**config.mk**
```make
export PLATFORM = ihp-sg13g2
export DESIGN_NAME = stream_out_reg_for_protocol_engine
export DESIGN_NICKNAME = d
export VERILOG_FILES = /design/src/rtl/pe_stream_pkg.sv /design/src/rtl/stream_skid_buf_2e.sv /design/src/rtl/stream_out_reg_for_protocol_engine.sv
export SDC_FILE = /design/constraint.sdc
export NUM_CORES = 2
export LEC_CHECK = 0
export BUFFER_PORTS_ARGS = -buffer_cell sg13g2_buf_2
export CORE_MARGIN = 24
export CORE_UTILIZATION = 35
export DETAILED_ROUTE_END_ITERATION = 7
export SLEW_MARGIN = 20
export SYNTH_ARGS = -nofsm -noshare
export SYNTH_HDL_FRONTEND = slang
export SYNTH_SLANG_ARGS = --single-unit
```
**constraint.sdc**
```tcl
create_clock -name clk -period 1.6 [get_ports clk]
set_input_delay 0.08 -clock clk [delete_from_list [all_inputs] [get_ports clk]]
set_output_delay 0.08 -clock clk [all_outputs]
set_load 0.01 [all_outputs]
```
**src/rtl/pe_stream_pkg.sv**
```systemverilog
// Shared definitions for the protocol-engine stream register stages.
//  - frm_state_t : packet framing FSM states
//  - payld_w()   : width of the packed beat carried through the skid buffer
//  - *_lsb/_bit  : field offsets inside that packed beat, laid out MSB first as
//                  {tstart, tlast, tkeep, tuser, tdata}
package pe_stream_pkg;

  typedef enum logic [1:0] {
    SOP    = 2'd0,
    IN_PKT = 2'd1,
    DROP   = 2'd2
  } frm_state_t;

  function automatic int payld_w(input int tuser_w, input int tdata_w, input int tkeep_w);
    return tuser_w + tdata_w + tkeep_w + 2;
  endfunction

  function automatic int tuser_lsb(input int tdata_w);
    return tdata_w;
  endfunction

  function automatic int tkeep_lsb(input int tuser_w, input int tdata_w);
    return tdata_w + tuser_w;
  endfunction

  function automatic int tlast_bit(input int tuser_w, input int tdata_w, input int tkeep_w);
    return tdata_w + tuser_w + tkeep_w;
  endfunction

  function automatic int tstart_bit(input int tuser_w, input int tdata_w, input int tkeep_w);
    return tdata_w + tuser_w + tkeep_w + 1;
  endfunction

endpackage

```
**src/rtl/stream_skid_buf_2e.sv**
```systemverilog
// Two-entry skid buffer with registered ready on the upstream side and
// registered valid/payload on the downstream side.
// Ports:
//   clk, rst_n            clock, synchronous active-low reset
//   up_vld/up_rdy/up_payld   upstream beat (up_rdy is a flop)
//   dn_vld/dn_rdy/dn_payld   downstream beat (payload reads 0 while dn_vld=0)
module stream_skid_buf_2e #(
  parameter int PAYLD_W = 8
) (
  input  logic               clk,
  input  logic               rst_n,
  input  logic               up_vld,
  output logic               up_rdy,
  input  logic [PAYLD_W-1:0] up_payld,
  output logic               dn_vld,
  input  logic               dn_rdy,
  output logic [PAYLD_W-1:0] dn_payld
);

  // head entry drives the downstream port; skid entry catches the beat that
  // arrives while the head is stalled.
  logic               head_vld_reg, head_vld_next;
  logic [PAYLD_W-1:0] head_payld_reg, head_payld_next;
  logic               skid_vld_reg, skid_vld_next;
  logic [PAYLD_W-1:0] skid_payld_reg, skid_payld_next;
  logic               rdy_reg, rdy_next;
  logic               push, pop;

  always_comb begin
    push            = up_vld & rdy_reg;
    pop             = head_vld_reg & dn_rdy;
    head_vld_next   = head_vld_reg;
    head_payld_next = head_payld_reg;
    skid_vld_next   = skid_vld_reg;
    skid_payld_next = skid_payld_reg;

    // rdy_reg is low whenever both entries are full, so push never coincides
    // with a pop that still has a skid entry to move forward.
    if (pop) begin
      if (skid_vld_reg) begin
        head_payld_next = skid_payld_reg;
        skid_vld_next   = 1'b0;
        skid_payld_next = '0;
      end else if (push) begin
        head_payld_next = up_payld;
      end else begin
        head_vld_next   = 1'b0;
        head_payld_next = '0;
      end
    end else if (push) begin
      if (head_vld_reg) begin
        skid_vld_next   = 1'b1;
        skid_payld_next = up_payld;
      end else begin
        head_vld_next   = 1'b1;
        head_payld_next = up_payld;
      end
    end

    // Ready is the registered "fewer than two entries next cycle" flag.
    rdy_next = ~(head_vld_next & skid_vld_next);
  end

  always_ff @(posedge clk) begin
    if (!rst_n) begin
      head_vld_reg   <= 1'b0;
      head_payld_reg <= '0;
      skid_vld_reg   <= 1'b0;
      skid_payld_reg <= '0;
      rdy_reg        <= 1'b0;
    end else begin
      head_vld_reg   <= head_vld_next;
      head_payld_reg <= head_payld_next;
      skid_vld_reg   <= skid_vld_next;
      skid_payld_reg <= skid_payld_next;
      rdy_reg        <= rdy_next;
    end
  end

  assign up_rdy   = rdy_reg;
  assign dn_vld   = head_vld_reg;
  assign dn_payld = head_payld_reg;

endmodule

```
**src/rtl/stream_out_reg_for_protocol_engine.sv**
```systemverilog
// Egress register stage of the protocol engine. Frames engine beats into
// packets (tstart generation, per-packet tuser, truncation of packets longer
// than MAX_BEATS) and drives the downstream AXIS-like port via a 2-entry skid
// buffer.
// Ports:
//   clk, rst_n                      clock, synchronous active-low reset
//   out_reg_t{valid,last,user,data,keep}, out_reg_tready   engine side
//   axis_t{valid,start,last,user,data,keep}, axis_tready   downstream side
//   pkt_cnt        packets accepted downstream (wrapping)
//   err_overlong   one-cycle pulse when a packet is truncated
module stream_out_reg_for_protocol_engine
  import pe_stream_pkg::*;
#(
  parameter int TUSER_WIDTH = 128,
  parameter int TDATA_WIDTH = 256,
  parameter int TKEEP_WIDTH = TDATA_WIDTH / 8,
  parameter int MAX_BEATS   = 64
) (
  input  logic                   clk,
  input  logic                   rst_n,
  input  logic                   out_reg_tvalid,
  input  logic                   out_reg_tlast,
  input  logic [TUSER_WIDTH-1:0] out_reg_tuser,
  input  logic [TDATA_WIDTH-1:0] out_reg_tdata,
  input  logic [TKEEP_WIDTH-1:0] out_reg_tkeep,
  output logic                   out_reg_tready,
  output logic                   axis_tvalid,
  output logic                   axis_tstart,
  output logic                   axis_tlast,
  output logic [TUSER_WIDTH-1:0] axis_tuser,
  output logic [TDATA_WIDTH-1:0] axis_tdata,
  output logic [TKEEP_WIDTH-1:0] axis_tkeep,
  input  logic                   axis_tready,
  output logic [31:0]            pkt_cnt,
  output logic                   err_overlong
);

  localparam int PAYLD_W    = payld_w(TUSER_WIDTH, TDATA_WIDTH, TKEEP_WIDTH);
  localparam int TUSER_LSB  = tuser_lsb(TDATA_WIDTH);
  localparam int TKEEP_LSB  = tkeep_lsb(TUSER_WIDTH, TDATA_WIDTH);
  localparam int TLAST_BIT  = tlast_bit(TUSER_WIDTH, TDATA_WIDTH, TKEEP_WIDTH);
  localparam int TSTART_BIT = tstart_bit(TUSER_WIDTH, TDATA_WIDTH, TKEEP_WIDTH);
  localparam int CNT_W      = $clog2(MAX_BEATS + 1);
  localparam logic [CNT_W-1:0] MAX_CNT = CNT_W'(MAX_BEATS);

  frm_state_t             state_reg, state_next;
  logic [CNT_W-1:0]       beat_cnt_reg, beat_cnt_next, cnt_inc;
  logic [TUSER_WIDTH-1:0] tuser_reg, tuser_next;
  logic [31:0]            pkt_cnt_reg, pkt_cnt_next;
  logic                   err_reg, err_next;

  logic                   accept;
  logic                   beat_tstart, beat_tlast;
  logic [TUSER_WIDTH-1:0] beat_tuser;
  logic                   buf_up_vld, buf_up_rdy;
  logic [PAYLD_W-1:0]     buf_up_payld, buf_dn_payld;
  logic                   buf_dn_vld;

  always_comb begin
    accept        = out_reg_tvalid & buf_up_rdy;
    cnt_inc       = beat_cnt_reg + CNT_W'(1);
    state_next    = state_reg;
    beat_cnt_next = beat_cnt_reg;
    tuser_next    = tuser_reg;
    err_next      = 1'b0;
    beat_tstart   = 1'b0;
    beat_tlast    = out_reg_tlast;
    beat_tuser    = tuser_reg;
    // Beats in DROP are accepted upstream but never enter the buffer.
    buf_up_vld    = out_reg_tvalid && (state_reg != DROP);

    case (state_reg)
      SOP: begin
        beat_tstart = 1'b1;
        beat_tuser  = out_reg_tuser;
        if (accept) begin
          tuser_next    = out_reg_tuser;
          beat_cnt_next = CNT_W'(1);
          state_next    = out_reg_tlast ? SOP : IN_PKT;
        end
      end
      IN_PKT: begin
        // MAX_BEATS-th beat without a real tlast closes the packet early.
        if (!out_reg_tlast && cnt_inc == MAX_CNT) beat_tlast = 1'b1;
        if (accept) begin
          beat_cnt_next = cnt_inc;
          if (out_reg_tlast) begin
            state_next = SOP;
          end else if (cnt_inc == MAX_CNT) begin
            state_next = DROP;
            err_next   = 1'b1;
          end
        end
      end
      DROP: begin
        if (accept && out_reg_tlast) state_next = SOP;
      end
      default: state_next = SOP;
    endcase

    pkt_cnt_next = pkt_cnt_reg + 32'(buf_dn_vld & axis_tready & axis_tlast);
  end

  always_ff @(posedge clk) begin
    if (!rst_n) begin
      state_reg    <= SOP;
      beat_cnt_reg <= '0;
      tuser_reg    <= '0;
      pkt_cnt_reg  <= '0;
      err_reg      <= 1'b0;
    end else begin
      state_reg    <= state_next;
      beat_cnt_reg <= beat_cnt_next;
      tuser_reg    <= tuser_next;
      pkt_cnt_reg  <= pkt_cnt_next;
      err_reg      <= err_next;
    end
  end

  assign buf_up_payld = {beat_tstart, beat_tlast, out_reg_tkeep, beat_tuser, out_reg_tdata};

  stream_skid_buf_2e #(
    .PAYLD_W (PAYLD_W)
  ) u_skid (
    .clk      (clk),
    .rst_n    (rst_n),
    .up_vld   (buf_up_vld),
    .up_rdy   (buf_up_rdy),
    .up_payld (buf_up_payld),
    .dn_vld   (buf_dn_vld),
    .dn_rdy   (axis_tready),
    .dn_payld (buf_dn_payld)
  );

  assign out_reg_tready = buf_up_rdy;
  assign axis_tvalid    = buf_dn_vld;
  assign axis_tstart    = buf_dn_payld[TSTART_BIT];
  assign axis_tlast     = buf_dn_payld[TLAST_BIT];
  assign axis_tkeep     = buf_dn_payld[TKEEP_LSB +: TKEEP_WIDTH];
  assign axis_tuser     = buf_dn_payld[TUSER_LSB +: TUSER_WIDTH];
  assign axis_tdata     = buf_dn_payld[0 +: TDATA_WIDTH];
  assign pkt_cnt        = pkt_cnt_reg;
  assign err_overlong   = err_reg;

endmodule

```
# Word-level counts from Yosys, hierarchy flattened
# Cells that the tools add are included.
[classes]
eq_ne = 10
addsub = 2
bitwise = 10
reduce_logical = 14
mux = 31
[ops]
columns = ["op", "n"]
rows = [
  ["418-bit two-way mux", 9],
  ["128-bit two-way mux", 1],
  ["32-bit by 1-bit adder with 32-bit output", 1],
  ["7-bit two-way mux", 2],
  ["7-bit case mux with 2 select lines", 1],
  ["1-bit two-way mux", 12],
  ["2-bit two-way mux", 5],
  ["2-bit inequality test (second input constant)", 5],
  ["7-bit by 1-bit adder with 7-bit output (second input constant)", 1],
  ["7-bit equality test (second input constant)", 1],
  ["1-bit bitwise AND", 6],
  ["2-bit case mux with 3 select lines", 1],
  ["3-bit AND reduction", 2],
  ["2-bit nonzero test", 3],
  ["1-bit inverter", 4],
  ["2-bit AND reduction", 2],
  ["4-bit AND reduction", 1],
  ["4-bit OR reduction", 1],
  ["1-bit logical AND", 3],
  ["3-bit inequality test (second input constant)", 1],
  ["2-bit by 1-bit equality test with 1-bit output (second input constant)", 1],
  ["2-bit equality test (second input constant)", 1],
  ["2-bit zero test", 1],
  ["2-bit by 1-bit inequality test with 1-bit output (second input constant)", 1],
  ["1-bit zero test", 1],
]
[totals]
regBits = 1009
output_inout_bits = 453
inputBits = 421

# Logic depth before layout (Yosys ltp)
[depth]
depth_word = 8
depth_mapped = 11
mapped_depth_nobuf = 5

# Cells and area by module
# A second synthesis with hierarchy kept.
[hier_totals]
cells_unflattened = 6068
hier_area_um2 = 96567.8
[by_module_without_submodules]
columns = ["mod", "cells_per_inst", "n_inst", "seq_area_each_um2", "area_per_inst_um2"]
rows = [
  ["stream_skid_buf_2e", 5112, 1, 41101.6, 79672.1],
  ["stream_out_reg_for_protocol_engine", 956, 1, 8328.1, 16895.7],
]

# Worst setup path after synthesis
# Ideal clock, no wire load.
[synth_timing]
path_kind = "reg2reg"
startpoint = "register u_skid.rdy_reg, in the netlist u_skid.up_rdy"
endpoint = "register u_skid.head_payld_reg[362], in the netlist u_skid.dn_payld[362]"
t_required_ns = 1.478
stages_incl_launch_ff = 12
slack_ns = 0.305
setup_ns = 0.122
t_arrival_ns = 1.173
cell_sequence = "dfrbpq_1 > nand2_2 > buf_4 > or2_1 > buf_8 > o21ai_1 > buf_8 > buf_16 > buf_16 > buf_16 > a22oi_1 > a21oi_2"
[synth_via]
elab_chain_cells = 4
elab_cells_between_ends = 6
classes_between = "mux: 3; bitwise: 1; reduce/logical: 2"
[synth_lines]
columns = ["element", "line", "source"]
rows = [
  ["start: declaration", "stream_skid_buf_2e.sv:26", "logic rdy_reg, rdy_next;"],
  ["start signal: assignment", "stream_skid_buf_2e.sv:76", "rdy_reg <= rdy_next;"],
  ["1-bit bitwise AND (*)", "stream_skid_buf_2e.sv:30", "push = up_vld & rdy_reg;"],
  ["418-bit two-way mux", "stream_skid_buf_2e.sv:44", "end else if (push) begin"],
  ["418-bit two-way mux", "stream_skid_buf_2e.sv:40", "if (skid_vld_reg) begin"],
  ["418-bit two-way mux", "stream_skid_buf_2e.sv:39", "if (pop) begin"],
  ["end signal: assignment", "stream_skid_buf_2e.sv:73", "head_payld_reg <= head_payld_next;"],
  ["end: declaration", "stream_skid_buf_2e.sv:23", "logic [PAYLD_W-1:0] head_payld_reg, head_payld_next;"],
]
# Every way passes the cells marked *; elsewhere a longest branch is shown, timed or not.
# A chain may end at the register's enable or synchronous reset.

# Worst setup path after layout
[layout_timing]
startpoint = "register state_reg[1]"
endpoint = "register u_skid.head_payld_reg[159], in the netlist u_skid.dn_payld[159]"
[layout_via]
elab_chain_cells = 6
elab_cells_between_ends = 8
classes_between = "eq/ne: 1; mux: 3; bitwise: 1; reduce/logical: 3"
[layout_lines]
columns = ["element", "line", "source"]
rows = [
  ["start: declaration", "stream_out_reg_for_protocol_engine.sv:46", "frm_state_t state_reg, state_next;"],
  ["start signal: assignment", "stream_out_reg_for_protocol_engine.sv:112", "state_reg <= state_next;"],
  ["2-bit inequality test (*)", "stream_out_reg_for_protocol_engine.sv:70", "buf_up_vld = out_reg_tvalid && (state_reg != DROP);"],
  ["1-bit logical AND (*)", "stream_out_reg_for_protocol_engine.sv:70", ""],
  ["1-bit bitwise AND (*)", "stream_skid_buf_2e.sv:30", ""],
  ["418-bit two-way mux", "stream_skid_buf_2e.sv:44", ""],
  ["418-bit two-way mux", "stream_skid_buf_2e.sv:40", ""],
  ["418-bit two-way mux", "stream_skid_buf_2e.sv:39", ""],
]
# Marks and branches as above.

==> metrics.cfg <==
[sta]
drv_fanout = 1
min_period_ps = 1520
rsz0062_at_grt = true
max-slew-margin-rel = 0.855
slew_violations = 0
fin_crit_sh = 0.952
hold_slack_ps = 94.0
clock_skew_ps = 10.2
hold_viol_final = 0
tightest_slew_ps = 364
finalSetupViolations = 0
max_freq_ghz = 0.656
tns_ps = 0

[pwr]
powerDensity_nw_per_um2 = 568
p_leak_nw = 8610
vdd_drop_max_mv = 13.2

[clock_tree]
clock-sinks = 1009
numCtsBuffers = 176
cts_tree = built
cts_max_path_buffers = 4
cts_root_buf = buf_16
clk_latency_ps = 430
htreeDepth = 5
clk_pin_slew_ps = 30

[routing]
wirelength_mm = 238
drc = 0
drt_iter0_drc = 2578
routedWlPerCell_um = 33.4
ant_nets = 0
via_per_inst = 5.91
drt_pass1_iterations = 5
vias = 42100

[setup_path]
cp-start-kind = flip-flop
crit_arrival_ps = 1810
r2r_setup_slack_ps = 80
reg2reg_depth = 11
worstPathRequired_ps = 1880
critPathCaptureType = flip-flop
reg2reg_from = state_reg[1]
r2r-end = u_skid.dn_payld[159]
cp_max_fo = 8
critPathKind = flip-flop to flip-flop

[global_routing]
grt.total_usage = 0.101
antenna_found_initial = 2
grt_pass1_vias = 42600
grt_overflow = 0
grt_max_degree = 17
grt_pass1_wl_mm = 338

[synthesis]
synth_area_leaders = dfrbpq_1 59%, a22oi_1 11%, a21oi_1 4.9%
synth-warning-count = 1
synth_ff_type = dfrbpq_1
synth.most_common_cell = dfrbpq_1
synth.distinct_cells = 37
synth_area_um2 = 84300
synth_top_cell_by_area = dfrbpq_1
synth_top_area_frac = 0.587
ys_seq_area_frac = 0.587
synth_seq_cells = 1009
syn_inst = 4276
avgSynthCellArea_um2 = 19.7
synth_common_cells = 1009 x dfrbpq_1, 838 x a22oi_1, 456 x nor2_1

[die]
core.rowCount = 129
n_tap_cell = 0
floorplan.initialDensity = 0.352
pin_count = 874
core-area_um2 = 239000
die_h_um = 539
fp.dieW_um = 539
design.die.area_um2 = 290000

[worst_hold_path]
hold_end = u_skid.dn_payld[64]
holdCritStartpoint = rst_n
hp-class = input port to flip-flop
hold_depth = 4

[final_layout]
fin_util = 0.486
n_antenna_cell = 0
instances_no_fill = 7121
final_nets = 7541
drive_above_1_share = 0.209
fillers = 13200
syn2layout_area_growth_pct = 38.0

[outcome]
outcome = finished, violations left
violations = fanout limit

[place]
routabilityCongestion = 0.596
post-dp-hpwl_mm = 183
port-buffer-count = 873
post-place-cells = 6511

[flow_run]
drv_cap = 0

==> layout by cell type, fill, tap and decap left out, drive strengths merged <==
cell	Yosys	layout
buf	468	1885
tiehi	1	1009
dfrbpq	1009	1009
a22oi	838	838
a21oi	555	555
nor2	458	458
o21ai	428	428
dlygate4sd3	0	419
nand2	146	146
nand2b	129	129
mux2	129	129
xor2	18	18
nand3	14	14
xnor2	14	14
nand4	13	13
and2	11	11
inv	10	11
nor3	9	9
and4	7	7
nor4	5	5
nor2b	4	4
and3	2	2
or3	2	2
a21o	2	2
or2	2	2
nand3b	1	1
a221oi	1	1
==> per-layer routing <==
layer	vias up	routed length (µm)	GRT usage
Metal5	-	575	0.000535
Metal1	21100	-	-
Metal2	19800	113000	0.225
Metal4	31	8040	0.00297
Metal3	1170	116000	0.180
==> worst max-delay path: stages (launching register included) <==
cell	delay, ps
dfrbpq_2	190
nor2b_2	100
or2_2	160
o21ai_1	130
buf_2	120
buf_8	90
buf_8	110
buf_8	90
buf_8	70
buf_4	100
o21ai_1	90
a21oi_1	120
==> power breakdown <==
group	total, W	switching [W]	internal [W]
registers	0.0361	0.000540	0.0356
clock network	0.0243	0.00813	0.0162
logic	0.00557	0.00302	0.00255
total	0.0660	0.0117	0.0543
==> layout make-up <==
type	instances	area, µm²	share of cell area
Clock buffer	178	8070	0.0694
Clock inverter	1	7.26	0.0000624
Inverter	10	54.4	0.000468
Multi-Input combinational cell	2788	27800	0.239
Sequential cell	1009	49400	0.425
Tie cell	1009	7320	0.0630
Timing Repair Buffer	2126	23600	0.203
==> cell families (layout without fill, tap and decap cells) <==
kind of cell / after synthesis / in the layout / share of synthesized area
other cells: 1 / 1009 / 0.0000861
buf+inv: 478 / 2315 / 0.0840
compound gates: 1824 / 1824 / 0.221
flops: 1009 / 1009 / 0.587
simple gates: 803 / 803 / 0.0752
mux: 129 / 129 / 0.0278
xor+xnor: 32 / 32 / 0.00551
==> through the flow <==
step,setup slack (ps),total power [W],area (µm²)
final,76.6,0.0660,116000
after CTS,11.0,0.0659,116000
after detailed placement,-319,0.0410,101000
after global placement,40.0,0.0409,101000
after floorplan,305,0.0388,91600
after global routing,-76.4,0.0676,116000
==> what timing repair did <==
item	4_1_cts	5_1_grt
hold endpoints to repair	938	0
setup buffers	4	9
gates resized for setup	26	99
hold buffers	419	0
pin swaps	2	9
setup endpoints to repair	139	349
==> worst max-delay path by stage <==
| stage | from | to | slack (ps) |
|---|---|---|---|
| after floorplan | u_skid.up_rdy | u_skid.dn_payld[362] | 310 |
| after global placement | state_reg[1] | u_skid.dn_payld[164] | 40 |
| after detailed placement | state_reg[1] | u_skid.dn_payld[386] | -320 |
| after CTS | u_skid.dn_vld | u_skid.skid_payld_reg[66] | 10 |
| after global routing | state_reg[1] | u_skid.dn_payld[159] | -80 |
| final | state_reg[1] | u_skid.dn_payld[159] | 80 |
(Power assumes the default switching activity.)
